File: config.mk
export PLATFORM = asap7
export DESIGN_NAME = mem_access_arbiter_flat
export DESIGN_NICKNAME = d
export VERILOG_FILES = /design/src/rtl/mem_access_arbiter_if.sv /design/src/rtl/mem_access_arbiter.sv /design/src/flat_wrapper.sv
export SDC_FILE = /design/constraint.sdc
export NUM_CORES = 1
export LEC_CHECK = 0
export ABC_AREA = 0
export BUFFER_PORTS_ARGS = -buffer_cell BUFx2_ASAP7_75t_R
export CORE_MARGIN = 1
export CORE_UTILIZATION = 40
export CORNER = BC
export CTS_CLUSTER_DIAMETER = 30
export DETAILED_ROUTE_END_ITERATION = 7
export PLACE_DENSITY = 0.77
export SLEW_MARGIN = 20
export SYNTH_ARGS = -nofsm -noshare
export SYNTH_HDL_FRONTEND = slang
export SYNTH_SLANG_ARGS = --single-unit
File: constraint.sdc
# times in ps, capacitances in fF
create_clock -name clk -period 250 [get_ports clk]
set_clock_uncertainty 20 [all_clocks]
set_input_delay 25 -clock clk [delete_from_list [all_inputs] [get_ports clk]]
set_output_delay 25 -clock clk [all_outputs]
set_load 1 [all_outputs]
File: src/rtl/mem_access_arbiter_if.sv
// Bus bundle between the two requesters, the arbiter and the 8x8 memory cell array.
// The master modport is the environment (requesters + array); slave is the arbiter.
interface mem_access_arbiter_if #(
  parameter int ADDR_W = 3,
  parameter int DATA_W = 8
);
  logic              req0;
  logic              req1;
  logic              op0;
  logic              op1;
  logic [ADDR_W-1:0] addr0;
  logic [ADDR_W-1:0] addr1;
  logic [DATA_W-1:0] wdata0;
  logic [DATA_W-1:0] wdata1;
  logic              gnt0;
  logic              gnt1;
  logic              done0;
  logic              done1;
  logic              err;
  logic [DATA_W-1:0] rdata;
  logic              mem_select;
  logic              mem_rw;
  logic [ADDR_W-1:0] mem_addr;
  logic [DATA_W-1:0] mem_wdata;
  logic [DATA_W-1:0] mem_rdata;
  logic              mem_valid;

  modport master (
    output req0, req1, op0, op1, addr0, addr1, wdata0, wdata1, mem_rdata, mem_valid,
    input  gnt0, gnt1, done0, done1, err, rdata, mem_select, mem_rw, mem_addr, mem_wdata
  );

  modport slave (
    input  req0, req1, op0, op1, addr0, addr1, wdata0, wdata1, mem_rdata, mem_valid,
    output gnt0, gnt1, done0, done1, err, rdata, mem_select, mem_rw, mem_addr, mem_wdata
  );
endinterface

File: src/rtl/mem_access_arbiter.sv
// Two-requester round-robin arbiter/sequencer for the memory cell array: latches one
// request, drives the array until mem_valid (or timeout), then pulses done for the winner.
module mem_access_arbiter #(
  parameter int ADDR_W  = 3,
  parameter int DATA_W  = 8,
  parameter int TIMEOUT = 15
) (
  input  logic                  clk,
  input  logic                  rst_n,
  mem_access_arbiter_if.slave   bus
);

  localparam int              CNT_W    = $clog2(TIMEOUT) + 1;
  localparam logic [CNT_W-1:0] CNT_LAST = CNT_W'(TIMEOUT - 1);
  localparam logic [CNT_W-1:0] CNT_ONE  = CNT_W'(1);

  typedef enum logic [1:0] {
    S_IDLE   = 2'd0,
    S_ACCESS = 2'd1,
    S_DONE   = 2'd2
  } state_t;

  state_t            state_r;
  logic              last_r;
  logic              winner_r;
  logic [CNT_W-1:0]  cnt_r;

  logic              pick1_s;
  logic              sel_op_s;
  logic [ADDR_W-1:0] sel_addr_s;
  logic [DATA_W-1:0] sel_wdata_s;

  // Arbitration: a sole requester wins; under contention the one not served last wins.
  always_comb begin
    pick1_s     = 1'b0;
    sel_op_s    = 1'b0;
    sel_addr_s  = {ADDR_W{1'b0}};
    sel_wdata_s = {DATA_W{1'b0}};
    if (bus.req0 && bus.req1) begin
      pick1_s = ~last_r;
    end else if (bus.req1) begin
      pick1_s = 1'b1;
    end else begin
      pick1_s = 1'b0;
    end
    if (pick1_s) begin
      sel_op_s    = bus.op1;
      sel_addr_s  = bus.addr1;
      sel_wdata_s = bus.wdata1;
    end else begin
      sel_op_s    = bus.op0;
      sel_addr_s  = bus.addr0;
      sel_wdata_s = bus.wdata0;
    end
  end

  // Sequencer FSM with all outputs registered; last_r resets to 1 so req0 wins the first tie.
  always_ff @(posedge clk or negedge rst_n) begin
    if (!rst_n) begin
      state_r        <= S_IDLE;
      last_r         <= 1'b1;
      winner_r       <= 1'b0;
      cnt_r          <= {CNT_W{1'b0}};
      bus.gnt0       <= 1'b0;
      bus.gnt1       <= 1'b0;
      bus.done0      <= 1'b0;
      bus.done1      <= 1'b0;
      bus.err        <= 1'b0;
      bus.rdata      <= {DATA_W{1'b0}};
      bus.mem_select <= 1'b0;
      bus.mem_rw     <= 1'b0;
      bus.mem_addr   <= {ADDR_W{1'b0}};
      bus.mem_wdata  <= {DATA_W{1'b0}};
    end else begin
      case (state_r)
        S_IDLE: begin
          if (bus.req0 || bus.req1) begin
            winner_r       <= pick1_s;
            bus.mem_rw     <= sel_op_s;
            bus.mem_addr   <= sel_addr_s;
            bus.mem_wdata  <= sel_wdata_s;
            bus.mem_select <= 1'b1;
            bus.gnt0       <= ~pick1_s;
            bus.gnt1       <= pick1_s;
            cnt_r          <= {CNT_W{1'b0}};
            state_r        <= S_ACCESS;
          end else begin
            state_r <= S_IDLE;
          end
        end
        S_ACCESS: begin
          // mem_valid on the last counted cycle still wins over the abort.
          if (bus.mem_valid) begin
            if (!bus.mem_rw) begin
              bus.rdata <= bus.mem_rdata;
            end else begin
              bus.rdata <= bus.rdata;
            end
            bus.err        <= 1'b0;
            bus.mem_select <= 1'b0;
            bus.done0      <= ~winner_r;
            bus.done1      <= winner_r;
            state_r        <= S_DONE;
          end else if (cnt_r == CNT_LAST) begin
            bus.err        <= 1'b1;
            bus.mem_select <= 1'b0;
            bus.done0      <= ~winner_r;
            bus.done1      <= winner_r;
            state_r        <= S_DONE;
          end else begin
            cnt_r <= cnt_r + CNT_ONE;
          end
        end
        S_DONE: begin
          last_r    <= winner_r;
          bus.done0 <= 1'b0;
          bus.done1 <= 1'b0;
          bus.err   <= 1'b0;
          bus.gnt0  <= 1'b0;
          bus.gnt1  <= 1'b0;
          state_r   <= S_IDLE;
        end
        default: begin
          bus.mem_select <= 1'b0;
          bus.gnt0       <= 1'b0;
          bus.gnt1       <= 1'b0;
          bus.done0      <= 1'b0;
          bus.done1      <= 1'b0;
          bus.err        <= 1'b0;
          state_r        <= S_IDLE;
        end
      endcase
    end
  end

endmodule

File: src/flat_wrapper.sv
// flat-port wrapper written by rule: the top's interface ports become plain ports
module mem_access_arbiter_flat 
#(
  parameter int ADDR_W  = 3,
  parameter int DATA_W  = 8,
  parameter int TIMEOUT = 15
)
  (clk, rst_n, bus_req0, bus_req1, bus_op0, bus_op1, bus_addr0, bus_addr1, bus_wdata0, bus_wdata1, bus_mem_rdata, bus_mem_valid, bus_gnt0, bus_gnt1, bus_done0, bus_done1, bus_err, bus_rdata, bus_mem_select, bus_mem_rw, bus_mem_addr, bus_mem_wdata);
  mem_access_arbiter_if #(.ADDR_W(ADDR_W), .DATA_W(DATA_W)) bus_i ();
  input  logic clk;
  input  logic rst_n;
  input wire logic [$bits(bus_i.req0)-1:0] bus_req0;
  input wire logic [$bits(bus_i.req1)-1:0] bus_req1;
  input wire logic [$bits(bus_i.op0)-1:0] bus_op0;
  input wire logic [$bits(bus_i.op1)-1:0] bus_op1;
  input wire logic [$bits(bus_i.addr0)-1:0] bus_addr0;
  input wire logic [$bits(bus_i.addr1)-1:0] bus_addr1;
  input wire logic [$bits(bus_i.wdata0)-1:0] bus_wdata0;
  input wire logic [$bits(bus_i.wdata1)-1:0] bus_wdata1;
  input wire logic [$bits(bus_i.mem_rdata)-1:0] bus_mem_rdata;
  input wire logic [$bits(bus_i.mem_valid)-1:0] bus_mem_valid;
  output wire logic [$bits(bus_i.gnt0)-1:0] bus_gnt0;
  output wire logic [$bits(bus_i.gnt1)-1:0] bus_gnt1;
  output wire logic [$bits(bus_i.done0)-1:0] bus_done0;
  output wire logic [$bits(bus_i.done1)-1:0] bus_done1;
  output wire logic [$bits(bus_i.err)-1:0] bus_err;
  output wire logic [$bits(bus_i.rdata)-1:0] bus_rdata;
  output wire logic [$bits(bus_i.mem_select)-1:0] bus_mem_select;
  output wire logic [$bits(bus_i.mem_rw)-1:0] bus_mem_rw;
  output wire logic [$bits(bus_i.mem_addr)-1:0] bus_mem_addr;
  output wire logic [$bits(bus_i.mem_wdata)-1:0] bus_mem_wdata;
  assign bus_i.req0 = bus_req0;
  assign bus_i.req1 = bus_req1;
  assign bus_i.op0 = bus_op0;
  assign bus_i.op1 = bus_op1;
  assign bus_i.addr0 = bus_addr0;
  assign bus_i.addr1 = bus_addr1;
  assign bus_i.wdata0 = bus_wdata0;
  assign bus_i.wdata1 = bus_wdata1;
  assign bus_i.mem_rdata = bus_mem_rdata;
  assign bus_i.mem_valid = bus_mem_valid;
  assign bus_gnt0 = bus_i.gnt0;
  assign bus_gnt1 = bus_i.gnt1;
  assign bus_done0 = bus_i.done0;
  assign bus_done1 = bus_i.done1;
  assign bus_err = bus_i.err;
  assign bus_rdata = bus_i.rdata;
  assign bus_mem_select = bus_i.mem_select;
  assign bus_mem_rw = bus_i.mem_rw;
  assign bus_mem_addr = bus_i.mem_addr;
  assign bus_mem_wdata = bus_i.mem_wdata;
  mem_access_arbiter #(.ADDR_W(ADDR_W), .DATA_W(DATA_W), .TIMEOUT(TIMEOUT)) u_core (.clk(clk), .rst_n(rst_n), .bus(bus_i));
endmodule
==> results.py, run 1 <==
metrics = {
    "sta": {
        "worst_pin_slew_ps": 105,
        "fmax_mhz": 5060,
        "hold_viol": 0,
        "fin_setup_tns_ps": 0,
        "whs_ps": 2.11,
        "min_period_over_period_pct": 79.0,
        "fin_ws_ps": 52.4,
        "rsz0062_at_grt": "false",
        "setup_viol": 0,
        "slew_headroom_pct": 67.3,
        "slew_viol_final": 0,
        "layout_min_cycle_time_ps": 198,
    },
    "floorplan": {
        "start_util_pct": 41.2,
        "die_y_um": 10.3,
        "pin_count": 63,
        "die_w_um": 10.3,
        "coreArea_um2": 66.9,
        "die_area_um2": 106,
        "fp-row-count": 30,
    },
    "logic_synthesis": {
        "synthFlopType": "DFFASRHQNx1",
        "synth.top_cells.by_area": "DFFASRHQNx1, AO21x1, OA21x2",
        "synth_cell_type_count": 24,
        "synth_top_area_share_pct": 48.1,
        "yosys.area.top_type": "DFFASRHQNx1",
        "syn_inst": 200,
        "netlist_area_um2": 27.6,
        "yosysWarnings": 1,
        "async_flop_share_pct": 100,
        "yosysSeqAreaShare_pct": 48.1,
        "avgSynthCellArea_um2": 0.138,
        "synth-seq-cells": 35,
    },
    "setup_path": {
        "crit_fanout": 10,
        "cp_top_family": "flip-flops",
        "cp_num_buf_inv": 2,
        "max_stage_delay_ps": 47,
        "crit_start": "u_core.state_r[0]$_DFFE_PN0P_",
        "timing.rr.start": "u_core.state_r[0]$_DFFE_PN0P_",
        "worstSetupPathType": "reg2reg",
        "cp-end-kind": "flop",
        "cp_slowest_cell": "DFFASRHQNx1",
        "cp.arrival_ps": 202,
        "cp_cell_sequence": "BUFx3 -> INVx1 -> AND3x1 -> AO222x2 -> AO32x1",
        "startpoint_type": "flop",
        "crit_required_ps": 254,
    },
    "route": {
        "ant_nets": 0,
        "post_drt_wl_per_cell_um": 1.48,
        "drc": 0,
        "num_vias": 2289,
        "drtPass1Iterations": 3,
        "vias_per_cell": 5.81,
        "wl_um": 582,
        "drt_iter0_drc": 77,
    },
    "cells_and_area": {
        "fill_cells": 356,
        "nets": 371,
        "synthToLayoutAreaGrowth_pct": 38.5,
        "post-route-util_pct": 57.1,
        "num_antenna_cells": 0,
        "fin_cells": 394,
        "regArea_um2": 13.3,
        "multiInputGateArea_um2": 11.5,
        "drive_above_1_share_pct": 46.4,
    },
    "status": {
        "status": "complete, no violations",
    },
    "placement": {
        "portBuffers": 62,
        "hpwl_um": 437,
        "dp_slack_ps": 55.2,
        "dp.cells": 351,
        "gp_congestion": 0.528,
    },
    "power_and_ir_drop": {
        "ir_worst_vdd_mv": 7.21,
        "p_leak_nw": 17.9,
        "power_density_mw_per_mm2": 28900,
    },
    "clock_tree": {
        "insertion_delay_ps": 37,
        "clock-root-buffer": "BUFx2",
        "cts_tree": "built",
        "path_clk_slew_ps": 22,
        "htreeDepth": 2,
        "cts_buffers": 5,
        "ctsLongestPathBuffers": 2,
        "cts_sinks": 35,
    },
    "global_routing": {
        "grt.total_usage_pct": 6.94,
        "grt_pass1_wl_um": 968,
        "grt_max_degree": 25,
        "grt_pass1_vias": 2182,
        "gr-total-overflow": 0,
    },
    "run": {
        "maxCapViolCount": 0,
    },
    "hold_path": {
        "hold_class": "in2async",
    },
}
## worst min-delay path: stages
cell and delay, ps:
BUFx2 10, BUFx2 11, BUFx2 13, BUFx3 25
## layer usage
layer	routed length (um)	vias up	part of all wire, %	GRT usage [%]
M4	56	46	9.6	2.62
M6	0	0	0	0
M2	208	1187	36	14.4
M7	0	-	0	0
M3	278	154	48	13.7
M1	-	902	-	-
M5	38	0	6.5	3.39
## cells in the mapped netlist, drive strengths merged, types with 2 or more instances
cell       instances
BUF               12
AO32               5
AND2               6
AO222              3
OA21              17
NAND2             15
AND3               6
NOR2              11
INV               36
DFFASRHQN         35
OAI21              3
AO21              28
OR3                2
OA211             13
OR2                2
AND4               3
## report_power, final
group / internal [W] / total, W / leakage (nW) / switching (W)
Sequential: 0.000334 / 0.000402 / 4.03 / 0.0000678
Clock: 0.0000718 / 0.000139 / 0.598 / 0.0000672
Combinational: 0.000306 / 0.000562 / 13.3 / 0.000257
Total: 0.000711 / 0.00110 / 17.9 / 0.000392
## stage by stage
step | total power [W] | area, um2
after floorplan | 0.000837 | 29.1
after global placement | 0.000953 | 34.8
after detailed placement | 0.000961 | 34.8
final | 0.00110 | 38.2
after CTS | 0.00111 | 38.0
after global routing | 0.00115 | 38.2
## flip-flops by register name, indices dropped and copies added (netlist names), 2 cells and up
register              count
u_core.bus.mem_wdata      8
u_core.state_r            2
u_core.cnt_r              5
u_core.bus.rdata          8
u_core.bus.mem_addr       3
## layout make-up
class / count / area share (%)
Tap cell: 60 / 4.58
Sequential cell: 35 / 34.7
Timing Repair Buffer: 105 / 20.5
Multi-Input combinational cell: 116 / 30.1
Tie cell: 35 / 4.01
Inverter: 36 / 4.12
Clock buffer: 7 / 2.02
## cells by family (layout without fill, tap and decap cells)
family / Yosys count / in the layout / synth area share, %
compound gates: 70 / 70 / 26.5
buf+inv: 48 / 148 / 10.1
flops: 35 / 35 / 48.1
other cells: 1 / 35 / 0.159
simple gates: 46 / 46 / 15.1
## path summary, 6_finish.rpt
kind	slack, ps	cells after the start	endpoint
worst max-delay path	52	5	u_core.cnt_r[4]$_DFFE_PN0P_
worst min-delay path	2	4	u_core.bus.gnt0$_DFFE_PN0P_
worst max register to register	52	5	u_core.cnt_r[4]$_DFFE_PN0P_
worst min register to register	27	2	u_core.bus.done0$_DFFE_PN0P_
max in group asynchronous	181	4	u_core.last_r$_DFFE_PN1P_
min in group clk	2	4	u_core.bus.rdata[5]$_DFFE_PN0P_
## cells in the final DEF (no fill, tap or decap), types with 2 or more instances in the layout
cell         instances
AO222x2              3
AND4x1               3
NAND2x1             15
OR2x2                2
OA21x2              17
BUFx2              103
AND3x1               6
AND2x2               5
TIEHIx1             35
AO21x1              27
OA211x2             13
DFFASRHQNx1         35
NOR2x1              11
BUFx3                6
OAI21x1              3
AO32x1               5
INVx1               36
## repair_timing
| action | 4_1_cts | 5_1_grt |
|---|---|---|
| endpoints found under the setup margin | 0 | 0 |
| hold buffers | 33 | 3 |
| gates resized for setup | 0 | 0 |
| setup buffers | 0 | 0 |
| hold endpoints to repair | 34 | 3 |
Note: power is estimated with default switching activity, not from simulation.
==> run 2, diff against run 1 <==
==> constraint.sdc (replaced) <==
# times in ps, capacitances in fF
create_clock -name clk -period 192 [get_ports clk]
set_clock_uncertainty 20 [all_clocks]
set_input_delay 19.2 -clock clk [delete_from_list [all_inputs] [get_ports clk]]
set_output_delay 19.2 -clock clk [all_outputs]
set_load 1 [all_outputs]
==> results.py, run 2 (same netlist as run 1, synthesis figures left out) <==
metrics = {
    "clock_tree": {
        "cts_sinks": 35,
        "cts_buffers": 5,
        "clock-root-buffer": "BUFx2",
        "cts_tree": "built",
        "path_clk_slew_ps": 23,
        "cts_setup_buffers": 0,
        "insertion_delay_ps": 38,
        "ctsLongestPathBuffers": 2,
        "htreeDepth": 2,
    },
    "floorplan": {
        "coreArea_um2": 66.9,
        "die_w_um": 10.3,
        "fp-row-count": 30,
        "pin_count": 63,
        "start_util_pct": 41.2,
        "die_y_um": 10.3,
        "die_area_um2": 106,
    },
    "cells_and_area": {
        "synthToLayoutAreaGrowth_pct": 45.4,
        "nets": 395,
        "final_cell_mix": "BUFx2, INVx1, DFFASRHQNx1, TIEHIx1, AO21x1",
        "num_antenna_cells": 0,
        "drive_above_1_share_pct": 50.4,
        "fill_cells": 353,
        "final_common_cell": "BUFx2",
        "post-route-util_pct": 59.9,
        "largestRegisters": "u_core.bus.mem_wdata (8), u_core.bus.rdata (8), u_core.cnt_r (5)",
    },
    "sta": {
        "fin_setup_tns_ps": 0,
        "fin_ws_ps": 4.39,
        "slew_headroom_pct": 78.8,
        "layout_min_cycle_time_ps": 188,
        "rsz0062_at_grt": "false",
        "setup_viol": 0,
        "slew_viol_final": 0,
        "fmax_mhz": 5330,
        "worst_pin_slew_ps": 67.9,
        "hold_viol": 0,
        "min_period_over_period_pct": 97.7,
        "whs_ps": 4.33,
    },
    "power_and_ir_drop": {
        "power_frac_clock_pct": 11.5,
        "power_density_mw_per_mm2": 37300,
        "seq_power_share_pct": 35.4,
        "intPower_w": 0.000965,
        "ir_worst_vdd_mv": 7.78,
        "netSwitchingFraction_pct": 35.4,
        "total_power_w": 0.00149,
        "switching_power_w": 0.000529,
        "p_leak_nw": 19.2,
        "p_comb_share_pct": 53.1,
    },
    "setup_path": {
        "cp.arrival_ps": 201,
        "worst_r2r_path_depth": 4,
        "crit_fanout": 9,
        "cp_cell_sequence": "BUFx3 -> OR3x2 -> AO222x2 -> AO32x1",
        "max_stage_delay_ps": 54,
        "timing.rr.start": "u_core.state_r[0]$_DFFE_PN0P_",
        "cp-end-kind": "flop",
        "crit_start": "u_core.state_r[0]$_DFFE_PN0P_",
        "worstSetupPathType": "reg2reg",
        "crit_required_ps": 206,
        "startpoint_type": "flop",
        "cp_slowest_cell": "DFFASRHQNx1",
    },
    "global_routing": {
        "grt_pass1_vias": 2346,
        "grt_max_degree": 25,
        "gr-total-overflow": 0,
        "grt.total_usage_pct": 7.12,
        "grt_pass1_wl_um": 1020,
    },
    "status": {
        "status": "complete, no violations",
    },
    "route": {
        "post_drt_wl_per_cell_um": 1.45,
        "drt_iter0_drc": 61,
        "wl_um": 608,
        "drtPass1Iterations": 2,
        "num_vias": 2386,
        "drc": 0,
        "ant_nets": 0,
        "vias_per_cell": 5.69,
    },
    "hold_path": {
        "hp-start": "bus_req0",
        "hold_class": "in2reg",
        "holdPathStages": 4,
    },
    "placement": {
        "dp_slack_ps": 12.0,
        "hpwl_um": 442,
        "gp_congestion": 0.526,
        "portBuffers": 62,
    },
    "run": {
        "maxCapViolCount": 0,
    },
}
-- run 2: cell types whose count changed in the layout (fill, tap and decap cells not counted), sizes merged --
cell,delta
BUF,+25
-- run 2: power groups by stage --
stage               registers [W]  logic (W)  clock network [W]
finish                   0.000529   0.000794           0.000171
global route             0.000538   0.000832           0.000181
CTS                      0.000529   0.000796           0.000175
detailed placement       0.000537   0.000728                  0
global placement         0.000535   0.000721                  0
floorplan                0.000527   0.000563                  0
-- run 2: final timing paths --
check | endpoint | slack (ps)
worst max register to register | u_core.cnt_r[4]$_DFFE_PN0P_ | 4
worst max-delay path | u_core.cnt_r[4]$_DFFE_PN0P_ | 4
min in group asynchronous | u_core.bus.err$_DFFE_PN0P_ | 9
worst min-delay path | u_core.bus.gnt0$_DFFE_PN0P_ | 4
max in group asynchronous | u_core.last_r$_DFFE_PN1P_ | 103
worst min register to register | u_core.bus.done0$_DFFE_PN0P_ | 27
-- run 2: layer usage --
metal / wire length, um / up-vias / track usage, %
M7: 0 / - / 0
M6: 0 / 0 / 0
M5: 41 / 0 / 3.47
M4: 37 / 47 / 2.02
M3: 296 / 117 / 14.3
M2: 233 / 1271 / 15.0
M1: - / 951 / -
-- run 2: stage by stage --
step | instance area [um2] | cells
detailed placement | 35.2 | 354
global route | 40.1 | 419
CTS | 40.1 | 419
finish | 40.1 | 419
floorplan | 29.1 | 234
global placement | 35.2 | 354
-- run 2: cell type report --
| class | instances | area [um2] | share of cell area [%] |
|---|---|---|---|
| Clock buffer | 8 | 0.744 | 1.85 |
| Inverter | 36 | 1.59 | 3.96 |
| Multi-Input combinational cell | 116 | 11.5 | 28.7 |
| Sequential cell | 35 | 13.3 | 33.1 |
| Tap cell | 60 | 1.75 | 4.36 |
| Tie cell | 35 | 1.53 | 3.82 |
| Timing Repair Buffer | 129 | 9.72 | 24.3 |
-- run 2: worst max-delay path: cells and delay by family (launching register included) --
family	cells	cell delay [ps]
simple gates	1	31
buf+inv	1	25
flops	1	54
compound gates	2	52
-- run 2: timing repair --
item,CTS,global route
endpoints found under the setup margin,0,6
endpoints found under the hold margin,42,0
resized for setup,0,1
hold buffers,57,0
==> run 3, diff against run 2 <==
--- a/config.mk
+++ b/config.mk
@@ -12,6 +12,7 @@
 export CORNER = BC
 export CTS_CLUSTER_DIAMETER = 30
 export DETAILED_ROUTE_END_ITERATION = 7
+export MAX_ROUTING_LAYER = M5
 export PLACE_DENSITY = 0.77
 export SLEW_MARGIN = 20
 export SYNTH_ARGS = -nofsm -noshare
==> results.py, run 3 (same netlist as run 1, synthesis figures left out) <==
metrics = {
    "status": {
        "status": "complete, no violations",
    },
    "route": {
        "post_drt_wl_per_cell_um": 1.49,
        "wl_m3_um": 307,
        "wl_um": 625,
        "drc": 0,
        "drtPass1Iterations": 4,
        "drt_iter0_drc": 76,
        "vias_per_cell": 5.70,
        "ant_nets": 0,
        "drt-m2-wl_um": 235,
        "wl_m4_um": 39,
        "num_vias": 2389,
    },
    "sta": {
        "fin_ws_ps": 5.04,
        "worst_pin_slew_ps": 66.4,
        "setup_viol": 0,
        "slew_headroom_pct": 79.3,
        "hold_viol": 0,
        "fmax_mhz": 5350,
        "min_period_over_period_pct": 97.4,
        "layout_min_cycle_time_ps": 187,
        "fin_setup_tns_ps": 0,
        "rsz0062_at_grt": "false",
        "whs_ps": 5.19,
        "slew_viol_final": 0,
    },
    "clock_tree": {
        "htreeDepth": 2,
        "cts_buffers": 5,
        "hold_buffers": 57,
        "path_clk_slew_ps": 24,
        "clock-root-buffer": "BUFx2",
        "cts_setup_buffers": 0,
        "ctsLongestPathBuffers": 2,
        "cts_tree": "built",
        "cts_resized": 0,
        "insertion_delay_ps": 38,
        "cts_sinks": 35,
    },
    "power_and_ir_drop": {
        "intPower_w": 0.00102,
        "power_density_mw_per_mm2": 38500,
        "p_comb_share_pct": 51.1,
        "netSwitchingFraction_pct": 34.4,
        "switching_power_w": 0.000535,
        "ir_worst_vdd_mv": 8.25,
        "seq_power_share_pct": 33.9,
        "p_leak_nw": 19.5,
        "power_frac_clock_pct": 15.0,
    },
    "cells_and_area": {
        "nets": 395,
        "num_antenna_cells": 0,
        "largestRegisters": "u_core.bus.mem_wdata (8), u_core.bus.rdata (8), u_core.cnt_r (5)",
        "multiInputGateArea_um2": 11.5,
        "drive_above_1_share_pct": 50.1,
        "fin_cells": 419,
        "regArea_um2": 13.3,
        "final_cell_mix": "BUFx2, INVx1, DFFASRHQNx1, TIEHIx1, AO21x1",
        "fill_cells": 377,
        "synthToLayoutAreaGrowth_pct": 46.5,
        "final_area_um2": 40.4,
        "final_common_cell": "BUFx2",
    },
    "placement": {
        "place_area_um2": 35.2,
        "portBuffers": 62,
        "hpwl_um": 435,
        "dp_slack_ps": 11.2,
        "dp.cells": 354,
        "gp_congestion": 0.550,
    },
    "floorplan": {
        "fp-row-count": 30,
        "die_area_um2": 106,
        "pin_count": 63,
        "coreArea_um2": 66.9,
        "die_y_um": 10.3,
        "die_w_um": 10.3,
        "start_util_pct": 41.2,
    },
    "setup_path": {
        "cp.arrival_ps": 193,
        "worstSetupPathType": "reg2reg",
        "crit_required_ps": 198,
        "cp_cell_sequence": "INVx1 -> AND4x1 -> BUFx6f -> AO21x1 -> BUFx2",
        "startpoint_type": "flop",
        "crit_fanout": 16,
        "cp-end-kind": "flop",
        "max_stage_delay_ps": 51,
        "cp_slowest_cell": "DFFASRHQNx1",
    },
    "global_routing": {
        "gr-total-overflow": 0,
        "grt_max_degree": 25,
        "grt_pass1_wl_um": 1030,
        "grt_pass1_vias": 2319,
        "grt.total_usage_pct": 9.57,
    },
    "hold_path": {
        "hold_class": "in2reg",
    },
    "run": {
        "maxCapViolCount": 0,
    },
}
## run 3: changes by cell type in the layout (fill, tap and decap cells not counted)
cell    previous run  this run
BUFx12             1         3
BUFx2            126       124
INVx1             35        36
INVx2              1         0
## run 3: through the flow
| stage | utilization (%) | total power [W] |
|---|---|---|
| floorplan | - | 0.00109 |
| global placement | 52.6 | 0.00126 |
| detailed placement | 52.6 | 0.00127 |
| CTS | 60.4 | 0.00156 |
| global route | 60.4 | 0.00161 |
| finish | 60.4 | 0.00156 |
## run 3: power groups by stage
stage	clock network [W]	logic, W	registers (W)
2_1_floorplan	0	0.000563	0.000527
3_3_place_gp	0	0.000721	0.000535
3_5_place_dp	0	0.000729	0.000536
4_1_cts	0.000238	0.000796	0.000528
5_1_grt	0.000245	0.000832	0.000536
6_report	0.000233	0.000795	0.000527
## run 3: path summary, 6_finish.rpt
check	cells after the start	to	from	slack, ps
worst max register to register	5	u_core.bus.rdata[5]$_DFFE_PN0P_	u_core.state_r[0]$_DFFE_PN0P_	5
min in group asynchronous	5	u_core.bus.mem_rw$_DFFE_PN0P_	rst_n	8
max in group asynchronous	5	u_core.last_r$_DFFE_PN1P_	rst_n	104
worst min register to register	2	u_core.bus.done0$_DFFE_PN0P_	u_core.bus.done0$_DFFE_PN0P_	27
worst min-delay path	4	u_core.bus.gnt0$_DFFE_PN0P_	bus_req0	5
worst max-delay path	5	u_core.bus.rdata[5]$_DFFE_PN0P_	u_core.state_r[0]$_DFFE_PN0P_	5
## run 3: layout make-up
class	instances	share of cell area, %
Tap cell	60	4.33
Inverter	36	3.90
Timing Repair Buffer	129	24.1
Multi-Input combinational cell	116	28.4
Sequential cell	35	32.8
Tie cell	35	3.79
Clock buffer	8	2.63
## run 3: worst max-delay path, delay by kind of cell (launching register included)
kind / cells / cell delay [ps]
buf+inv: 3 / 54
simple gates: 1 / 29
compound gates: 1 / 16
flops: 1 / 51
## run 3: routing by layer
metal  part of all wire [%]  track usage, %
M2                       38            15.7
M3                       49            14.7
M4                      6.2            1.91
M5                      7.0            3.66
M6                        0               -
M7                        0               -
